`config.mk`:
```
export PLATFORM = ihp-sg13g2
export DESIGN_NAME = mcpu_ctrl_fsm_flat
export DESIGN_NICKNAME = d
export VERILOG_FILES = /design/src/rtl/mcpu_ctrl_fsm_pkg.sv /design/src/rtl/mcpu_ctrl_fsm_if.sv /design/src/rtl/mcpu_ctrl_fsm_wait_ctr.sv /design/src/rtl/mcpu_ctrl_fsm.sv /design/src/flat_wrapper.sv
export SDC_FILE = /design/constraint.sdc
export NUM_CORES = 1
export LEC_CHECK = 0
export ABC_AREA = 1
export BUFFER_PORTS_ARGS = -buffer_cell sg13g2_buf_4
export CAP_MARGIN = 20
export CORE_UTILIZATION = 50
export CTS_BUF_LIST = sg13g2_buf_4 sg13g2_buf_8
export DETAILED_ROUTE_END_ITERATION = 10
export HOLD_SLACK_MARGIN = 0.06
export PLACE_DENSITY = 0.82
export SETUP_SLACK_MARGIN = 0.02
export SYNTH_ARGS = -nofsm -noshare
export SYNTH_HDL_FRONTEND = slang
export SYNTH_SLANG_ARGS = --single-unit
```
`constraint.sdc`:
```
create_clock -name clk -period 2.66 [get_ports clk]
set_clock_uncertainty 0.15 [all_clocks]
set_input_delay 0.399 -clock clk [delete_from_list [all_inputs] [get_ports clk]]
set_output_delay 0.399 -clock clk [all_outputs]
set_load 0.01 [all_outputs]
```
`src/rtl/mcpu_ctrl_fsm_pkg.sv`:
```
// Shared definitions for the MCPU multicycle controller: state encodings,
// opcode constants, datapath select codes, the control-word payload and the
// state-to-control decode.
package mcpu_ctrl_fsm_pkg;

    localparam int unsigned ST_W  = 4;
    localparam int unsigned OP_W  = 6;
    localparam int unsigned SEL_W = 2;

    typedef enum logic [ST_W-1:0] {
        S_IDLE   = 4'd0,
        S_FETCH  = 4'd1,
        S_DECODE = 4'd2,
        S_MEMADR = 4'd3,
        S_MEMRD  = 4'd4,
        S_MEMWB  = 4'd5,
        S_MEMWR  = 4'd6,
        S_EXEC   = 4'd7,
        S_RWB    = 4'd8,
        S_BRANCH = 4'd9,
        S_ADDIEX = 4'd10,
        S_ADDIWB = 4'd11,
        S_JUMP   = 4'd12
    } state_e;

    localparam logic [OP_W-1:0] OP_RTYPE = 6'b000000;
    localparam logic [OP_W-1:0] OP_LW    = 6'b100011;
    localparam logic [OP_W-1:0] OP_SW    = 6'b101011;
    localparam logic [OP_W-1:0] OP_BEQ   = 6'b000100;
    localparam logic [OP_W-1:0] OP_ADDI  = 6'b001000;
    localparam logic [OP_W-1:0] OP_J     = 6'b000010;

    localparam logic [SEL_W-1:0] ALU_ADD   = 2'b00;
    localparam logic [SEL_W-1:0] ALU_SUB   = 2'b01;
    localparam logic [SEL_W-1:0] ALU_FUNCT = 2'b10;

    localparam logic [SEL_W-1:0] SRCB_B       = 2'b00;
    localparam logic [SEL_W-1:0] SRCB_FOUR    = 2'b01;
    localparam logic [SEL_W-1:0] SRCB_IMM     = 2'b10;
    localparam logic [SEL_W-1:0] SRCB_IMM_SH2 = 2'b11;

    localparam logic [SEL_W-1:0] PCSRC_ALU    = 2'b00;
    localparam logic [SEL_W-1:0] PCSRC_ALUOUT = 2'b01;
    localparam logic [SEL_W-1:0] PCSRC_JUMP   = 2'b10;

    // Control word driven to the datapath; one flop per field.
    typedef struct packed {
        logic             pc_write;
        logic             branch;
        logic             iord;
        logic             mem_read;
        logic             mem_write;
        logic             ir_write;
        logic             mem_to_reg;
        logic             reg_dst;
        logic             reg_write;
        logic             alu_src_a;
        logic [SEL_W-1:0] alu_src_b;
        logic [SEL_W-1:0] alu_op;
        logic [SEL_W-1:0] pc_source;
    } ctrl_t;

    // States that access memory and may be stretched by the stall counter.
    function automatic logic is_mem_state(input state_e s);
        return (s == S_FETCH) || (s == S_MEMRD) || (s == S_MEMWR);
    endfunction

    // Control word for a state; mem_last marks the final cycle of a stalled
    // access, which gates the IR and PC loads in FETCH.
    function automatic ctrl_t decode_ctrl(input state_e s, input logic mem_last);
        ctrl_t c;
        c = '0;
        case (s)
            S_FETCH: begin
                c.mem_read  = 1'b1;
                c.alu_src_b = SRCB_FOUR;
                c.alu_op    = ALU_ADD;
                c.pc_source = PCSRC_ALU;
                c.ir_write  = mem_last;
                c.pc_write  = mem_last;
            end
            S_DECODE: c.alu_src_b = SRCB_IMM_SH2;
            S_MEMADR: begin
                c.alu_src_a = 1'b1;
                c.alu_src_b = SRCB_IMM;
            end
            S_MEMRD: begin
                c.iord     = 1'b1;
                c.mem_read = 1'b1;
            end
            S_MEMWB: begin
                c.reg_write  = 1'b1;
                c.mem_to_reg = 1'b1;
            end
            S_MEMWR: begin
                c.iord      = 1'b1;
                c.mem_write = 1'b1;
            end
            S_EXEC: begin
                c.alu_src_a = 1'b1;
                c.alu_src_b = SRCB_B;
                c.alu_op    = ALU_FUNCT;
            end
            S_RWB: begin
                c.reg_write = 1'b1;
                c.reg_dst   = 1'b1;
            end
            S_BRANCH: begin
                c.alu_src_a = 1'b1;
                c.alu_src_b = SRCB_B;
                c.alu_op    = ALU_SUB;
                c.branch    = 1'b1;
                c.pc_source = PCSRC_ALUOUT;
            end
            S_ADDIEX: begin
                c.alu_src_a = 1'b1;
                c.alu_src_b = SRCB_IMM;
            end
            S_ADDIWB: c.reg_write = 1'b1;
            S_JUMP: begin
                c.pc_write  = 1'b1;
                c.pc_source = PCSRC_JUMP;
            end
            default: c = '0;
        endcase
        return c;
    endfunction

endpackage

```
`src/rtl/mcpu_ctrl_fsm_if.sv`:
```
// Controller <-> datapath bundle.
//   op        : IR[31:26] from the datapath
//   pc_write .. pc_source : control word to the datapath
//   illegal_op: one-cycle flag for an unsupported opcode
//   state_o   : current controller state (debug)
// master = controller side, slave = datapath side.
interface mcpu_ctrl_fsm_if
    import mcpu_ctrl_fsm_pkg::*;
#(
    parameter int unsigned STATE_W = 4
);
    logic [OP_W-1:0]    op;
    logic               pc_write;
    logic               branch;
    logic               iord;
    logic               mem_read;
    logic               mem_write;
    logic               ir_write;
    logic               mem_to_reg;
    logic               reg_dst;
    logic               reg_write;
    logic               alu_src_a;
    logic [SEL_W-1:0]   alu_src_b;
    logic [SEL_W-1:0]   alu_op;
    logic [SEL_W-1:0]   pc_source;
    logic               illegal_op;
    logic [STATE_W-1:0] state_o;

    modport master (
        input  op,
        output pc_write, branch, iord, mem_read, mem_write, ir_write,
               mem_to_reg, reg_dst, reg_write, alu_src_a, alu_src_b,
               alu_op, pc_source, illegal_op, state_o
    );

    modport slave (
        output op,
        input  pc_write, branch, iord, mem_read, mem_write, ir_write,
               mem_to_reg, reg_dst, reg_write, alu_src_a, alu_src_b,
               alu_op, pc_source, illegal_op, state_o
    );
endinterface

```
`src/rtl/mcpu_ctrl_fsm_wait_ctr.sv`:
```
// Memory stall counter: counts 0..MEM_WAIT while a memory state is active.
//   clk, rst_n  : clock, async active-low reset
//   start       : current state is a memory-access state
//   done        : current cycle is the final cycle of that access
//   done_next_c : the next cycle would be a final cycle if it is spent in a
//                 memory state (lets the controller register its outputs)
module mcpu_wait_ctr #(
    parameter int unsigned MEM_WAIT = 0
) (
    input  logic clk,
    input  logic rst_n,
    input  logic start,
    output logic done,
    output logic done_next_c
);
    localparam int unsigned CNT_W = 4;
    localparam logic [CNT_W-1:0] LAST = CNT_W'(MEM_WAIT);

    logic [CNT_W-1:0] cnt_q;
    logic [CNT_W-1:0] cnt_d;
    logic             running;

    assign done    = start && (cnt_q == LAST);
    assign running = start && !done;

    // Advance while stalled, otherwise clear so every access starts at 0.
    always_comb begin
        cnt_d = '0;
        if (running) begin
            cnt_d = cnt_q + CNT_W'(1);
        end
    end

    // Staying in the access: next count decides; entering a fresh one: count 0.
    assign done_next_c = running ? (cnt_d == LAST) : (LAST == '0);

    always_ff @(posedge clk or negedge rst_n) begin
        if (!rst_n) begin
            cnt_q <= '0;
        end else begin
            cnt_q <= cnt_d;
        end
    end
endmodule

```
`src/rtl/mcpu_ctrl_fsm.sv`:
```
// Multicycle control unit for the MCPU datapath. Sequences FETCH..WRITEBACK
// from the IR opcode. Every output is a flop loaded from the decode of the
// next state, so reg_write is glitch-free toward the level-sensitive RF.
//   clk, rst_n : clock, async active-low reset
//   bus        : master side of mcpu_ctrl_fsm_if (op in, control word out)
module mcpu_ctrl_fsm
    import mcpu_ctrl_fsm_pkg::*;
#(
    parameter int unsigned MEM_WAIT = 0,
    parameter int unsigned STATE_W  = 4
) (
    input  logic            clk,
    input  logic            rst_n,
    mcpu_ctrl_fsm_if.master bus
);
    state_e state_q;
    state_e state_d;
    ctrl_t  ctrl_q;
    ctrl_t  ctrl_d;
    logic   illegal_q;
    logic   illegal_d;

    logic   mem_busy;
    logic   mem_last;
    logic   mem_last_next;

    assign mem_busy = is_mem_state(state_q);

    mcpu_wait_ctr #(
        .MEM_WAIT(MEM_WAIT)
    ) u_wait_ctr (
        .clk        (clk),
        .rst_n      (rst_n),
        .start      (mem_busy),
        .done       (mem_last),
        .done_next_c(mem_last_next)
    );

    // State, control word and illegal flag registers.
    always_ff @(posedge clk or negedge rst_n) begin
        if (!rst_n) begin
            state_q   <= S_IDLE;
            ctrl_q    <= '0;
            illegal_q <= 1'b0;
        end else begin
            state_q   <= state_d;
            ctrl_q    <= ctrl_d;
            illegal_q <= illegal_d;
        end
    end

    // Next state plus the control word for the state being entered.
    always_comb begin
        state_d   = state_q;
        ctrl_d    = '0;
        illegal_d = 1'b0;

        case (state_q)
            S_IDLE:   state_d = S_FETCH;
            S_FETCH:  if (mem_last) state_d = S_DECODE;
            S_DECODE: begin
                case (bus.op)
                    OP_LW, OP_SW: state_d = S_MEMADR;
                    OP_RTYPE:     state_d = S_EXEC;
                    OP_BEQ:       state_d = S_BRANCH;
                    OP_ADDI:      state_d = S_ADDIEX;
                    OP_J:         state_d = S_JUMP;
                    default: begin
                        state_d   = S_FETCH;
                        illegal_d = 1'b1;
                    end
                endcase
            end
            // Only a store goes to the write path; anything else reads.
            S_MEMADR: state_d = (bus.op == OP_SW) ? S_MEMWR : S_MEMRD;
            S_MEMRD:  if (mem_last) state_d = S_MEMWB;
            S_MEMWB:  state_d = S_FETCH;
            S_MEMWR:  if (mem_last) state_d = S_FETCH;
            S_EXEC:   state_d = S_RWB;
            S_RWB:    state_d = S_FETCH;
            S_BRANCH: state_d = S_FETCH;
            S_ADDIEX: state_d = S_ADDIWB;
            S_ADDIWB: state_d = S_FETCH;
            S_JUMP:   state_d = S_FETCH;
            default:  state_d = S_FETCH;
        endcase

        ctrl_d = decode_ctrl(state_d, is_mem_state(state_d) && mem_last_next);
    end

    assign bus.pc_write   = ctrl_q.pc_write;
    assign bus.branch     = ctrl_q.branch;
    assign bus.iord       = ctrl_q.iord;
    assign bus.mem_read   = ctrl_q.mem_read;
    assign bus.mem_write  = ctrl_q.mem_write;
    assign bus.ir_write   = ctrl_q.ir_write;
    assign bus.mem_to_reg = ctrl_q.mem_to_reg;
    assign bus.reg_dst    = ctrl_q.reg_dst;
    assign bus.reg_write  = ctrl_q.reg_write;
    assign bus.alu_src_a  = ctrl_q.alu_src_a;
    assign bus.alu_src_b  = ctrl_q.alu_src_b;
    assign bus.alu_op     = ctrl_q.alu_op;
    assign bus.pc_source  = ctrl_q.pc_source;
    assign bus.illegal_op = illegal_q;
    assign bus.state_o    = STATE_W'(state_q);
endmodule

```
`src/flat_wrapper.sv`:
```
// flat-port wrapper written by rule: the top's interface ports become plain ports
module mcpu_ctrl_fsm_flat import mcpu_ctrl_fsm_pkg::*;
#(
    parameter int unsigned MEM_WAIT = 0,
    parameter int unsigned STATE_W  = 4
)
  (clk, rst_n, bus_op, bus_pc_write, bus_branch, bus_iord, bus_mem_read, bus_mem_write, bus_ir_write, bus_mem_to_reg, bus_reg_dst, bus_reg_write, bus_alu_src_a, bus_alu_src_b, bus_alu_op, bus_pc_source, bus_illegal_op, bus_state_o);
  mcpu_ctrl_fsm_if #(.STATE_W(STATE_W)) bus_i ();
  input  logic clk;
  input  logic rst_n;
  input wire logic [$bits(bus_i.op)-1:0] bus_op;
  output wire logic [$bits(bus_i.pc_write)-1:0] bus_pc_write;
  output wire logic [$bits(bus_i.branch)-1:0] bus_branch;
  output wire logic [$bits(bus_i.iord)-1:0] bus_iord;
  output wire logic [$bits(bus_i.mem_read)-1:0] bus_mem_read;
  output wire logic [$bits(bus_i.mem_write)-1:0] bus_mem_write;
  output wire logic [$bits(bus_i.ir_write)-1:0] bus_ir_write;
  output wire logic [$bits(bus_i.mem_to_reg)-1:0] bus_mem_to_reg;
  output wire logic [$bits(bus_i.reg_dst)-1:0] bus_reg_dst;
  output wire logic [$bits(bus_i.reg_write)-1:0] bus_reg_write;
  output wire logic [$bits(bus_i.alu_src_a)-1:0] bus_alu_src_a;
  output wire logic [$bits(bus_i.alu_src_b)-1:0] bus_alu_src_b;
  output wire logic [$bits(bus_i.alu_op)-1:0] bus_alu_op;
  output wire logic [$bits(bus_i.pc_source)-1:0] bus_pc_source;
  output wire logic [$bits(bus_i.illegal_op)-1:0] bus_illegal_op;
  output wire logic [$bits(bus_i.state_o)-1:0] bus_state_o;
  assign bus_i.op = bus_op;
  assign bus_pc_write = bus_i.pc_write;
  assign bus_branch = bus_i.branch;
  assign bus_iord = bus_i.iord;
  assign bus_mem_read = bus_i.mem_read;
  assign bus_mem_write = bus_i.mem_write;
  assign bus_ir_write = bus_i.ir_write;
  assign bus_mem_to_reg = bus_i.mem_to_reg;
  assign bus_reg_dst = bus_i.reg_dst;
  assign bus_reg_write = bus_i.reg_write;
  assign bus_alu_src_a = bus_i.alu_src_a;
  assign bus_alu_src_b = bus_i.alu_src_b;
  assign bus_alu_op = bus_i.alu_op;
  assign bus_pc_source = bus_i.pc_source;
  assign bus_illegal_op = bus_i.illegal_op;
  assign bus_state_o = bus_i.state_o;
  mcpu_ctrl_fsm #(.MEM_WAIT(MEM_WAIT), .STATE_W(STATE_W)) u_core (.clk(clk), .rst_n(rst_n), .bus(bus_i));
endmodule
```
; ---- Word-level counts from Yosys, hierarchy flattened
; Cells that the tools add are included.
[word_totals]
romBits = 0
mem_count = 0
ramBits = 0
elab_cells = 82
out_inout_bits = 21
latch_bits = 0
ff_bits = 25
[op_classes]
n_div = 0
n_reduce_logical = 18
multipliers = 0
mux = 23
n_addsub = 1
eq_ne = 24
shift = 0
bitwise = 0
n_lt_le_gt_ge = 0
[op_table]
columns = op, n
row1 = $eq A4 B3 Y1 const B, 7
row2 = $pmux W4 S7, 1
row3 = $eq A4 B4 Y1 const B, 6
row4 = $pmux W4 S5, 1
row5 = $eq A4 B2 Y1 const B, 4
row6 = $mux W4, 4
row7 = $eq A6 B6 Y1 const B, 2
row8 = $mux W1, 12
row9 = $eq A4 B1 Y1 const B, 2
row10 = $logic_not A4 Y1, 2
row11 = $pmux W2 S2, 2
row12 = $reduce_or A2 Y1, 4
row13 = $eq A6 B2 Y1 const B, 1
row14 = $eq A6 B3 Y1 const B, 1
row15 = $eq A6 B4 Y1 const B, 1
row16 = $logic_not A6 Y1, 1
row17 = $pmux W2 S3, 1
row18 = $reduce_or A6 Y1, 1
row19 = $add A4 B1 Y4 const B, 1
row20 = $logic_or A1 B1 Y1, 4
row21 = $reduce_or A4 Y1, 1
row22 = $logic_and A1 B1 Y1, 3
row23 = $reduce_or A3 Y1, 1
row24 = $mux W2, 1
row25 = 2 further kinds, 2

; ---- Logic depth before layout (Yosys ltp)
; Gate-level depths: netlist of the first run.
[depth]
depth_word = 11
depth_mapped = 12
mapped_depth_nobuf = 12

; ---- Modules after synthesis
; A second synthesis of the first run with hierarchy kept.
[hier_totals]
cells_unflattened = 142
hier_area_um2 = 2113.8
[modules_own_cells]
columns = module, cells_each, seq_area_each_um2, area_per_inst_um2, instances
row1 = mcpu_ctrl_fsm, 112, 930.8, 1687.4, 1
row2 = mcpu_wait_ctr, 30, 196.0, 426.4, 1

; ---- Least setup slack after synthesis of the first run
; Ideal clock, no wire load.
[synth_timing]
path_kind = input to register
startpoint = in bus_op[4]
endpoint = reg u_core.ctrl_q, in the netlist u_core.bus.alu_src_a
cell_stages = 11
arrival_time_ns = 1.051
path_slack_ns = 1.343
t_required_ns = 2.394
n_path_buf = 0
cell_sequence = nor2_2 > nand2b_1 > nor2b_2 > nand2_1 > nand3_1 > nand2_1 > nand2_1 > nand2_1 > nor2_1 > nor2_1 > nand2_1
[synth_lines]
columns = element, line_no
row1 = "start, declared", flat_wrapper.sv:11  ; input wire logic [$bits(bus_i.op)-1:0] bus_op;
row2 = "end signal, assigned", mcpu_ctrl_fsm.sv:47  ; ctrl_q <= ctrl_d;
row3 = "end, declared", mcpu_ctrl_fsm.sv:18  ; ctrl_t ctrl_q;

==> results.txt, run 1 <==
----------------------------------------------------
[STA]
  Setup TNS after final layout ... 0 ns
  Final count of hold timing violations ... 0
  Shortest clock period the worst path allows after layout ... 1.40 ns
  Tightest Pin Transition ... 0.225 ns
  Number of slew-limit violations in the final report ... 0
  Achievable clock frequency ... 0.712 GHz
  Setup violation total in the final timing report ... 0
  Worst Slack Setup Final ... 1.26 ns
  Setup repair after global routing missed its margin ... false
  Relative slew slack ... 0.910
  Ratio of final minimum period to clock period ... 0.528
  Pins over their fanout limit ... 0

[Logic synthesis]
  Cell variety after synth ... 19
  Register bit count reported by yosys ... 23
  Yosys warns ... 1
  Number of standard cells after synthesis ... 139
  Post-Syn Nets ... 147
  Dominant cell type by area after synthesis ... sg13g2_dfrbpq_1
  Sequential share of the synthesized area ... 0.545
  Average size of a mapped cell ... 14.9 sq um
  Post-synth top area share ... 0.545
  Most instantiated cells after synthesis ... sg13g2_nand2_1 (28), sg13g2_dfrbpq_1 (23), sg13g2_nor2_1 (21)
  Most common cell in the netlist ... sg13g2_nand2_1
  Top area cells in the synthesized netlist ... sg13g2_dfrbpq_1 (55%), sg13g2_nand2_1 (9.8%), sg13g2_nor2_1 (7.4%)
  Netlist area before placement ... 2070 sq um
  Main flop type after synthesis ... sg13g2_dfrbpq_1

[Clocking]
  Number of buffers between clock root and the deepest sink ... 2
  TritonCTS Buffers ... 5
  Num Clock Sinks ... 23
  Root Driver ... sg13g2_buf_4
  Clock tree from TritonCTS ... done
  Maximum level of the CTS H-tree ... 2
  Clock-pin slew on the worst setup and hold paths ... 0.04 ns
  Post-CTS Repair Setup Buffers ... 0
  Clock Latency Late Sink ... 0.19 ns
  Hold buffer count at CTS ... 0
  Post-cts sizing count ... 0

[Setup path]
  Startpoint type of the worst setup path ... flop
  Critical path cell sequence ... nor2_2 > nand3_1 > nand2_2 > nand3_1 > inv_2 > nand3_1 > inv_2 > nand3_1 > nand2_1
  Top delay family on crit path ... simple AND/OR/NAND/NOR gates
  Worst Path Buf+Inv ... 2
  Most frequent cell on the critical path ... sg13g2_nand3_1
  Critical path type ... flop to flop
  Largest fanout on the critical path ... 5
  Crit-path max cell delay ... 0.21 ns
  Minimum setup slack among reg-to-reg paths ... 1.26 ns
  Setup crit end kind ... flop
  Critical Path AT ... 1.33 ns
  Worst Path Required ... 2.58 ns
  Worst-path cell with the longest stage delay ... sg13g2_dfrbpq_1

[Routing]
  Count of routing violations after the opening detailed-route iteration ... 60
  Drc violations ... 0
  Routed length on Metal3 ... 1400 um
  Detail Route Antenna Nets ... 0
  Total wirelength of the detailed-routed design ... 3580 um
  Length of the first detailed-routing pass in iterations ... 4
  Total length of routed Metal4 wires ... 101 um
  Avg WL per Cell ... 20.6 um
  Per-cell via count in the routed design ... 5.42
  Via count ... 943
  Sum of routed wire segments on Metal2 ... 2090 um

[GRT]
  Global Route Usage Sum ... 0.0560
  Largest net degree at the start of global routing ... 9
  Initial antenna violation count ... 0
  Wire length of the first global-routing pass ... 5930 um
  Vias in the first global route ... 975
  Grt ovf ... 0

[Finish]
  Share of layout cells above drive strength 1 ... 0.287
  Number of nets in the layout ... 183
  Number of antenna cells inserted ... 0
  Share of the core filled with cells in the final layout ... 0.663
  Fin area ... 2560 sq um
  Count of filler cells inserted in the layout ... 198
  Number of standard cells in the layout, taps in and fillers out ... 174
  Area added between synthesis and finish ... 23.8%

[Floorplanning]
  Number of tap cells added at floorplan ... 0
  Placement Rows ... 16
  Die extent in x ... 99.3 um
  Core Footprint ... 3860 sq um
  Initial cell density of the core ... 0.535
  Total Die Area ... 9860 sq um
  Boundary Pins ... 29
  Vertical extent of the die ... 99.3 um

[Pwr]
  Peak VDD IR ... 5.60 mV
  Leakage power ... 97.0 nW
  Power Density ... 453 nW/um^2

[Hold path]
  Hold WC Path Type ... flop to flop

[Placement]
  Pre-CTS setup slack ... 1.15 ns
  Dpl cells ... 168
  Cell Area, Placed ... 2480 sq um
  Half-perimeter wire length after placement ... 2960 um
  RePlAce Congestion ... 0.520
  Number of buffers added on ports ... 28

[Status]
  Status ... finished clean

[Job]
  Number of violations of the max-capacitance limit ... 0

----------------------------------------------------
-- area by class of cell --
| cell class | count | area [sq um] | share of cell area |
|---|---|---|---|
| clock inverters | 1 | 5.44 | 0.00213 |
| clock buffers | 5 | 72.6 | 0.0284 |
| inverters | 21 | 122 | 0.0475 |
| multi-input cells | 93 | 804 | 0.314 |
| flip-flops and latches | 23 | 1130 | 0.440 |
| repair buffers | 31 | 428 | 0.167 |
-- power by group --
group          switching (mW)  total (mW)  internal (mW)
registers              0.0345       0.639          0.604
logic                   0.205       0.377          0.172
clock network          0.0728       0.143         0.0704
-- metrics by stage --
| step | hold slack, ns | power [mW] |
|---|---|---|
| after floorplan | 0.120 | 0.850 |
| after global placement | 0.139 | 1.01 |
| after detailed placement | 0.143 | 1.02 |
| after CTS | 0.156 | 1.17 |
| after global routing | 0.184 | 1.23 |
| final | 0.157 | 1.16 |
-- cells in the final DEF (no fill, tap or decap) --
cell type / count
sg13g2_dfrbpq_1: 23
sg13g2_inv_2: 4
sg13g2_nor2b_2: 1
sg13g2_nand2_2: 5
sg13g2_nand3_1: 11
sg13g2_xnor2_1: 1
sg13g2_o21ai_1: 2
sg13g2_nor2_1: 21
sg13g2_inv_1: 18
sg13g2_a21oi_1: 3
sg13g2_and3_1: 1
sg13g2_buf_1: 3
sg13g2_nor2_2: 5
sg13g2_nor3_2: 2
sg13g2_nand2_1: 28
sg13g2_nand2b_1: 5
sg13g2_buf_4: 33
sg13g2_nor2b_1: 2
sg13g2_nor4_1: 2
sg13g2_nor3_1: 4
-- logic make-up (layout without fill, tap and decap cells) --
group           after synthesis  after routing  share of synthesized area
xor+xnor                      1              1                    0.00702
compound gates                5              5                     0.0219
flops                        23             23                      0.545
simple gates                 87             87                      0.360
buf+inv                      23             58                     0.0658
-- final timing paths --
path,endpoint,startpoint,depth (start not counted)
worst max-delay path,u_core.bus.pc_write,u_core.u_wait_ctr.cnt_q[0],9
worst min-delay path,u_core.u_wait_ctr.cnt_q[0],u_core.u_wait_ctr.cnt_q[0],1
worst max register to register,u_core.bus.pc_write,u_core.u_wait_ctr.cnt_q[0],9
worst min register to register,u_core.u_wait_ctr.cnt_q[0],u_core.u_wait_ctr.cnt_q[0],1
max in group asynchronous,u_core.bus.mem_write,rst_n,3
min in group asynchronous,u_core.bus.pc_write,rst_n,1
-- per-layer routing --
layer / up-vias / part of all wire / global-route usage
Metal2: 399 / 0.58 / 0.157
Metal1: 516 / - / -
Metal4: 0 / 0.028 / 0
Metal3: 28 / 0.39 / 0.0771
Metal5: - / 0 / 0
(Power assumes the default switching activity.)
==> run 2, diff against run 1 <==
--- a/config.mk
+++ b/config.mk
@@ -5,7 +5,7 @@
 export SDC_FILE = /design/constraint.sdc
 export NUM_CORES = 1
 export LEC_CHECK = 0
-export ABC_AREA = 1
+export ABC_AREA = 0
 export BUFFER_PORTS_ARGS = -buffer_cell sg13g2_buf_4
 export CAP_MARGIN = 20
 export CORE_UTILIZATION = 50
==> constraint.sdc (replaced) <==
create_clock -name clk -period 1.3 [get_ports clk]
set_clock_uncertainty 0.15 [all_clocks]
set_input_delay 0.195 -clock clk [delete_from_list [all_inputs] [get_ports clk]]
set_output_delay 0.195 -clock clk [all_outputs]
set_load 0.01 [all_outputs]
==> run 2 against run 1 <==
- the flow now finishes with violations (setup timing)
- non-clock buffer count rose by 38
- final area increased by 10%
- via count grew 10%
- synthesized area fell by 1.4%
- synthesized cell count shrank 16%
- hold slack worse by 0.014 ns
- clock-buffer cell count stayed put
- clock power increased by 100%
- sequential power up 100%
- critical path type unchanged
- largest power group unchanged
==> results.txt, run 2 <==
----------------------------------------------------
[Status]
  Status ... finished with violations
  Violated checks ... setup timing

[Logic synthesis]
  Main flop type after synthesis ... sg13g2_dfrbpq_1
  Fraction of the mapped netlist area in compound gates ... 0.0677
  Sequential share of the synthesized area ... 0.553
  Netlist area before placement ... 2040 sq um
  Number of standard cells after synthesis ... 117
  Register bit count reported by yosys ... 23
  Top area cells in the synthesized netlist ... sg13g2_dfrbpq_1 (55%), sg13g2_o21ai_1 (3.6%), sg13g2_xnor2_1 (3.6%)
  Portion of netlist area occupied by mux cells ... 0.00890
  Most instantiated cells after synthesis ... sg13g2_dfrbpq_1 (23), sg13g2_nand2_1 (8), sg13g2_o21ai_1 (8)
  Most common cell in the netlist ... sg13g2_dfrbpq_1
  Post-Syn Nets ... 125
  Cell variety after synth ... 28
  Yosys warns ... 1
  Simple-gate portion of the synthesized area ... 0.280
  Post-synth top area share ... 0.553
  Xor/xnor share of the synthesized area ... 0.0427
  Combinational family with the most area after synthesis ... simple AND/OR/NAND/NOR gates
  Average size of a mapped cell ... 17.4 sq um
  Dominant cell type by area after synthesis ... sg13g2_dfrbpq_1

[Clocking]
  Clock Latency Late Sink ... 0.19 ns
  Root Driver ... sg13g2_buf_4
  Maximum level of the CTS H-tree ... 2
  Num Clock Sinks ... 23
  TritonCTS Buffers ... 5
  Clock-pin slew on the worst setup and hold paths ... 0.04 ns
  Number of buffers between clock root and the deepest sink ... 2
  Clock tree from TritonCTS ... done

[STA]
  Achievable clock frequency ... 0.706 GHz
  Setup repair after global routing missed its margin ... true
  Shortest clock period the worst path allows after layout ... 1.42 ns
  Setup violation total in the final timing report ... 12
  Relative slew slack ... 0.907
  Hold_ws ... 0.142 ns
  Ratio of final minimum period to clock period ... 1.09
  Worst Slack Setup Final ... -0.116 ns
  Number of slew-limit violations in the final report ... 0
  Final count of hold timing violations ... 0
  Pins over their fanout limit ... 0
  Tightest Pin Transition ... 0.233 ns

[Setup path]
  Worst Path Required ... 1.21 ns
  Worst flop-to-flop path startpoint ... u_core.u_wait_ctr.cnt_q[3]
  Largest fanout on the critical path ... 6
  Most frequent cell on the critical path ... sg13g2_buf_2
  Setup crit end kind ... flop
  Top delay family on crit path ... simple AND/OR/NAND/NOR gates
  Critical path type ... flop to flop
  Critical Path AT ... 1.33 ns
  Critical path cell sequence ... or4_1 > buf_2 > or2_2 > a22oi_1 > o21ai_1 > buf_2 > nor3_2 > nand3b_1
  Worst-path cell with the longest stage delay ... sg13g2_or4_1
  Worst Path Buf+Inv ... 2
  First element of the critical path ... u_core.u_wait_ctr.cnt_q[3]
  Crit-path max cell delay ... 0.22 ns
  Startpoint type of the worst setup path ... flop

[Floorplanning]
  Total Die Area ... 9770 sq um
  Initial cell density of the core ... 0.532
  Number of tap cells added at floorplan ... 0
  Boundary Pins ... 29
  Vertical extent of the die ... 98.8 um
  Placement Rows ... 16
  Core Footprint ... 3830 sq um
  Die extent in x ... 98.8 um

[Finish]
  Number of nets in the layout ... 195
  Share of layout cells above drive strength 1 ... 0.255
  Area added between synthesis and finish ... 38.4%
  Number of antenna cells inserted ... 0
  Count of filler cells inserted in the layout ... 156
  Most common library cell in the layout ignoring fill and taps ... sg13g2_buf_4
  Fin area ... 2820 sq um
  Commonest cells after routing, fill and taps aside ... sg13g2_buf_4 (33), sg13g2_buf_1 (32), sg13g2_dfrbpq_1 (19)
  Number of standard cells in the layout, taps in and fillers out ... 188

[Routing]
  Length of the first detailed-routing pass in iterations ... 4
  Routed length on Metal3 ... 1440 um
  Avg WL per Cell ... 21.9 um
  Total length of routed Metal4 wires ... 200 um
  Total wirelength of the detailed-routed design ... 4110 um
  Drc violations ... 0
  Detail Route Antenna Nets ... 0
  Count of routing violations after the opening detailed-route iteration ... 71
  Per-cell via count in the routed design ... 5.54
  Sum of routed wire segments on Metal2 ... 2470 um
  Via count ... 1,042

[Placement]
  Half-perimeter wire length after placement ... 3280 um
  RePlAce Congestion ... 0.450
  Dpl cells ... 174
  Cell Area, Placed ... 2670 sq um
  Number of buffers added on ports ... 28

[Hold path]
  Startpoint of the most critical hold path ... bus_op[4]
  Hold WC Path Type ... input port to flop

[Pwr]
  Leakage power ... 88.0 nW
  Power Density ... 927 nW/um^2
  Peak VDD IR ... 7.77 mV

[GRT]
  Vias in the first global route ... 1,021
  Global Route Usage Sum ... 0.0609
  Initial antenna violation count ... 0
  Grt ovf ... 0
  Wire length of the first global-routing pass ... 6470 um
  Largest net degree at the start of global routing ... 9

[Job]
  Number of violations of the max-capacitance limit ... 0

----------------------------------------------------
run 2: changes by cell type in the layout (fill, tap and decap cells not counted), sizes merged, moves of 4 or more:
cell / before / now
o21ai: 2 / 8
xnor2: 1 / 5
nand4: 0 / 4
and2: 0 / 7
nand3: 11 / 4
buf: 36 / 73
or2: 0 / 4
nor2: 26 / 7
nand2: 33 / 8
inv: 22 / 10
run 2: final timing paths:
check | endpoint | slack [ns] | cells past startpoint
max | u_core.bus.alu_src_a | -0.12 | 8
min | u_core.bus.illegal_op | 0.14 | 4
max reg2reg | u_core.bus.alu_src_a | -0.12 | 8
min reg2reg | u_core.bus.mem_to_reg | 0.19 | 1
max in group asynchronous | u_core.bus.mem_read | 0.31 | 3
min in group asynchronous | u_core.bus.pc_write | 0.42 | 2
run 2: area by class of cell:
| type | count | area (sq um) | share of cell area |
|---|---|---|---|
| clock buffers | 5 | 72.6 | 0.0257 |
| multi-input cells | 81 | 816 | 0.290 |
| clock inverters | 3 | 16.3 | 0.00579 |
| inverters | 7 | 38.1 | 0.0135 |
| repair buffers | 69 | 742 | 0.263 |
| flip-flops and latches | 23 | 1130 | 0.402 |
run 2: worst reg2reg max path: stages, from the launching register on:
cell	delay [ns]
sg13g2_dfrbpq_1	0.18
sg13g2_or4_1	0.22
sg13g2_buf_2	0.12
sg13g2_or2_2	0.14
sg13g2_a22oi_1	0.11
sg13g2_o21ai_1	0.11
sg13g2_buf_2	0.11
sg13g2_nor3_2	0.07
sg13g2_nand3b_1	0.09
run 2: metal layers:
metal	global-route usage	vias up	part of all wire
Metal1	-	555	-
Metal2	0.177	449	0.60
Metal3	0.0778	38	0.35
Metal4	0.00257	0	0.049
Metal5	0	-	0
run 2: repair_timing:
action / CTS / global route
setup buffers: 2 / 3
resized for setup: 1 / 5
pin swaps: 2 / 4
hold buffers: 1 / 0
hold endpoints to repair: 2 / 0
setup endpoints to repair: 11 / 14
run 2: report_power, final:
| part | internal [mW] | switching, mW | total (mW) |
|---|---|---|---|
| combinational | 0.546 | 0.483 | 1.03 |
| clock | 0.149 | 0.144 | 0.292 |
| sequential | 1.22 | 0.0680 | 1.29 |
run 2: cell families (layout without fill, tap and decap cells):
| family | count (synthesis) | in the layout |
|---|---|---|
| AOI/OAI and AO/OA | 14 | 14 |
| muxes | 1 | 1 |
| and+or+nand+nor | 60 | 60 |
| DFF | 23 | 23 |
| buffers and inverters | 13 | 84 |
| xor gates and xnor gates | 6 | 6 |
run 2: per-stage QoR:
step / setup TNS [ns] / power (mW) / utilization / setup slack (ns)
finish: -0.920 / 2.61 / 0.736 / -0.116
floorplan: -0.380 / 1.75 / - / -0.129
detailed placement: -0.624 / 2.26 / 0.696 / -0.0911
global placement: -0.369 / 2.21 / 0.696 / -0.0660
global route: -1.71 / 2.76 / 0.736 / -0.193
CTS: -0.743 / 2.57 / 0.727 / -0.0978
==> run 3, diff against run 2 <==
--- a/config.mk
+++ b/config.mk
@@ -8,11 +8,11 @@
 export ABC_AREA = 0
 export BUFFER_PORTS_ARGS = -buffer_cell sg13g2_buf_4
 export CAP_MARGIN = 20
-export CORE_UTILIZATION = 50
+export CORE_UTILIZATION = 45
 export CTS_BUF_LIST = sg13g2_buf_4 sg13g2_buf_8
 export DETAILED_ROUTE_END_ITERATION = 10
 export HOLD_SLACK_MARGIN = 0.06
-export PLACE_DENSITY = 0.82
+export PLACE_DENSITY = 0.76
 export SETUP_SLACK_MARGIN = 0.02
 export SYNTH_ARGS = -nofsm -noshare
 export SYNTH_HDL_FRONTEND = slang
==> constraint.sdc (replaced) <==
create_clock -name clk -period 1.3 [get_ports clk]
set_clock_uncertainty 0.15 [all_clocks]
set_input_delay 0.26 -clock clk [delete_from_list [all_inputs] [get_ports clk]]
set_output_delay 0.26 -clock clk [all_outputs]
set_load 0.01 [all_outputs]
==> run 3 against run 2 <==
- the flow still finishes with violations (setup timing)
- combinational power about the same
- clock-buffer cell count unchanged
- critical path depth unchanged
- hold slack worse by 0.022 ns
- routed wire length down 4.1%
- fmax up 0.35%
- flip-flop and latch count unchanged
- critical endpoint unchanged
- largest power group unchanged
- highest routed layer unchanged
==> results.txt, run 3 (synthesized netlist as in run 2, its figures left out) <==
----------------------------------------------------
[Clocking]
  Clock-pin slew on the worst setup and hold paths ... 0.04 ns
  TritonCTS Buffers ... 5
  Root Driver ... sg13g2_buf_4
  Clock Latency Late Sink ... 0.19 ns
  Maximum level of the CTS H-tree ... 2
  Num Clock Sinks ... 23
  Hold buffer count at CTS ... 0
  Number of buffers between clock root and the deepest sink ... 2
  Clock tree from TritonCTS ... done

[STA]
  Setup violation total in the final timing report ... 11
  Pins over their fanout limit ... 0
  Ratio of final minimum period to clock period ... 1.09
  Setup repair after global routing missed its margin ... true
  Worst Slack Setup Final ... -0.111 ns
  Tightest Pin Transition ... 0.204 ns
  Final count of hold timing violations ... 0
  Achievable clock frequency ... 0.709 GHz
  Setup TNS after final layout ... -0.818 ns
  Relative slew slack ... 0.919
  Number of slew-limit violations in the final report ... 0
  Shortest clock period the worst path allows after layout ... 1.41 ns

[Setup path]
  Worst Path Required ... 1.22 ns
  Top delay family on crit path ... simple AND/OR/NAND/NOR gates
  Crit-path max cell delay ... 0.24 ns
  Startpoint type of the worst setup path ... flop
  Largest fanout on the critical path ... 5
  Critical path type ... flop to flop
  Critical path cell sequence ... or4_1 > buf_8 > or2_2 > a22oi_1 > o21ai_1 > buf_2 > nor3_2 > nand3b_1
  Setup crit end kind ... flop
  Worst Path Buf+Inv ... 2
  Worst-path cell with the longest stage delay ... sg13g2_or4_1
  Critical Path AT ... 1.33 ns

[Finish]
  Area of the multi-input gates ... 826 sq um
  Fin area ... 2850 sq um
  Area added between synthesis and finish ... 39.8%
  Number of nets in the layout ... 195
  Number of standard cells in the layout, taps in and fillers out ... 188
  Commonest cells after routing, fill and taps aside ... sg13g2_buf_4 (33), sg13g2_buf_1 (33), sg13g2_dfrbpq_1 (21)
  Sequential cell area ... 1130 sq um
  Share of layout cells above drive strength 1 ... 0.261
  Number of antenna cells inserted ... 0
  Count of filler cells inserted in the layout ... 217

[Floorplanning]
  Core Footprint ... 4290 sq um
  Placement Rows ... 17
  Total Die Area ... 10,500 sq um
  Boundary Pins ... 29
  Vertical extent of the die ... 102 um
  Die extent in x ... 102 um
  Initial cell density of the core ... 0.475
  Number of tap cells added at floorplan ... 0

[Routing]
  Avg WL per Cell ... 21.0 um
  Drc violations ... 0
  Per-cell via count in the routed design ... 5.57
  Total wirelength of the detailed-routed design ... 3940 um
  Count of routing violations after the opening detailed-route iteration ... 68
  Detail Route Antenna Nets ... 0
  Via count ... 1,047
  Length of the first detailed-routing pass in iterations ... 4

[Placement]
  RePlAce Congestion ... 0.466
  Number of buffers added on ports ... 28
  Cell Area, Placed ... 2650 sq um
  Half-perimeter wire length after placement ... 3170 um
  Dpl cells ... 172

[GRT]
  Vias in the first global route ... 1,032
  Global Route Usage Sum ... 0.0558
  Largest net degree at the start of global routing ... 9
  Initial antenna violation count ... 0
  Grt ovf ... 0
  Wire length of the first global-routing pass ... 6520 um

[Pwr]
  Final total power ... 2.61 mW
  Power Density ... 917 nW/um^2
  Peak VDD IR ... 6.55 mV
  Leakage power ... 110 nW

[Job]
  Number of violations of the max-capacitance limit ... 0

[Hold path]
  Hold WC Path Type ... input port to async pin

[Status]
  Violated checks ... setup timing
  Status ... finished with violations

----------------------------------------------------
run 3: changes by cell type in the layout (fill, tap and decap cells not counted), sizes merged:
cell,before,now
buf,73,74
dlygate4sd3,1,0
run 3: worst paths after layout:
kind                                       startpoint                    endpoint  slack [ns]  cells past startpoint
max in group asynchronous                       rst_n     u_core.bus.alu_src_b[0]        0.61                      2
min in group clk                            bus_op[4]       u_core.bus.illegal_op        0.21                      4
setup reg to reg           u_core.u_wait_ctr.cnt_q[0]        u_core.bus.alu_src_a       -0.11                      8
setup / recovery           u_core.u_wait_ctr.cnt_q[0]        u_core.bus.alu_src_a       -0.11                      8
hold reg to reg            u_core.u_wait_ctr.cnt_q[0]  u_core.u_wait_ctr.cnt_q[0]        0.25                      2
hold / removal                                  rst_n        u_core.bus.mem_write        0.12                      1
run 3: stage by stage:
stage	hold slack (ns)	setup slack, ns	util
finish	0.120	-0.111	0.664
global route	0.109	-0.199	0.664
CTS	0.119	-0.105	0.657
detailed placement	0.235	-0.141	0.617
global placement	0.208	-0.117	0.617
floorplan	0.113	-0.129	-
run 3: cell type report:
| cell class | count | share of cell area |
|---|---|---|
| flip-flops and latches | 23 | 0.397 |
| multi-input cells | 81 | 0.290 |
| repair buffers | 69 | 0.268 |
| clock buffers | 5 | 0.0255 |
| inverters | 7 | 0.0146 |
| clock inverters | 3 | 0.00573 |
run 3: power breakdown:
part | total [mW] | switching [mW] | internal, mW
clock | 0.293 | 0.144 | 0.149
combinational | 1.04 | 0.472 | 0.563
sequential | 1.28 | 0.0650 | 1.22
run 3: what timing repair did:
item | CTS | global route
endpoints found under the setup margin | 12 | 14
setup buffers | 7 | 1
resized for setup | 6 | 6
pin swaps | 8 | 3
run 3: metal layers:
metal	vias to the layer above	part of all wire	GRT usage	wire length, um
Metal2	462	0.64	0.176	2540
Metal4	0	0.025	0	98
Metal5	-	0	0	0
Metal1	560	-	-	-
Metal3	25	0.33	0.0637	1300
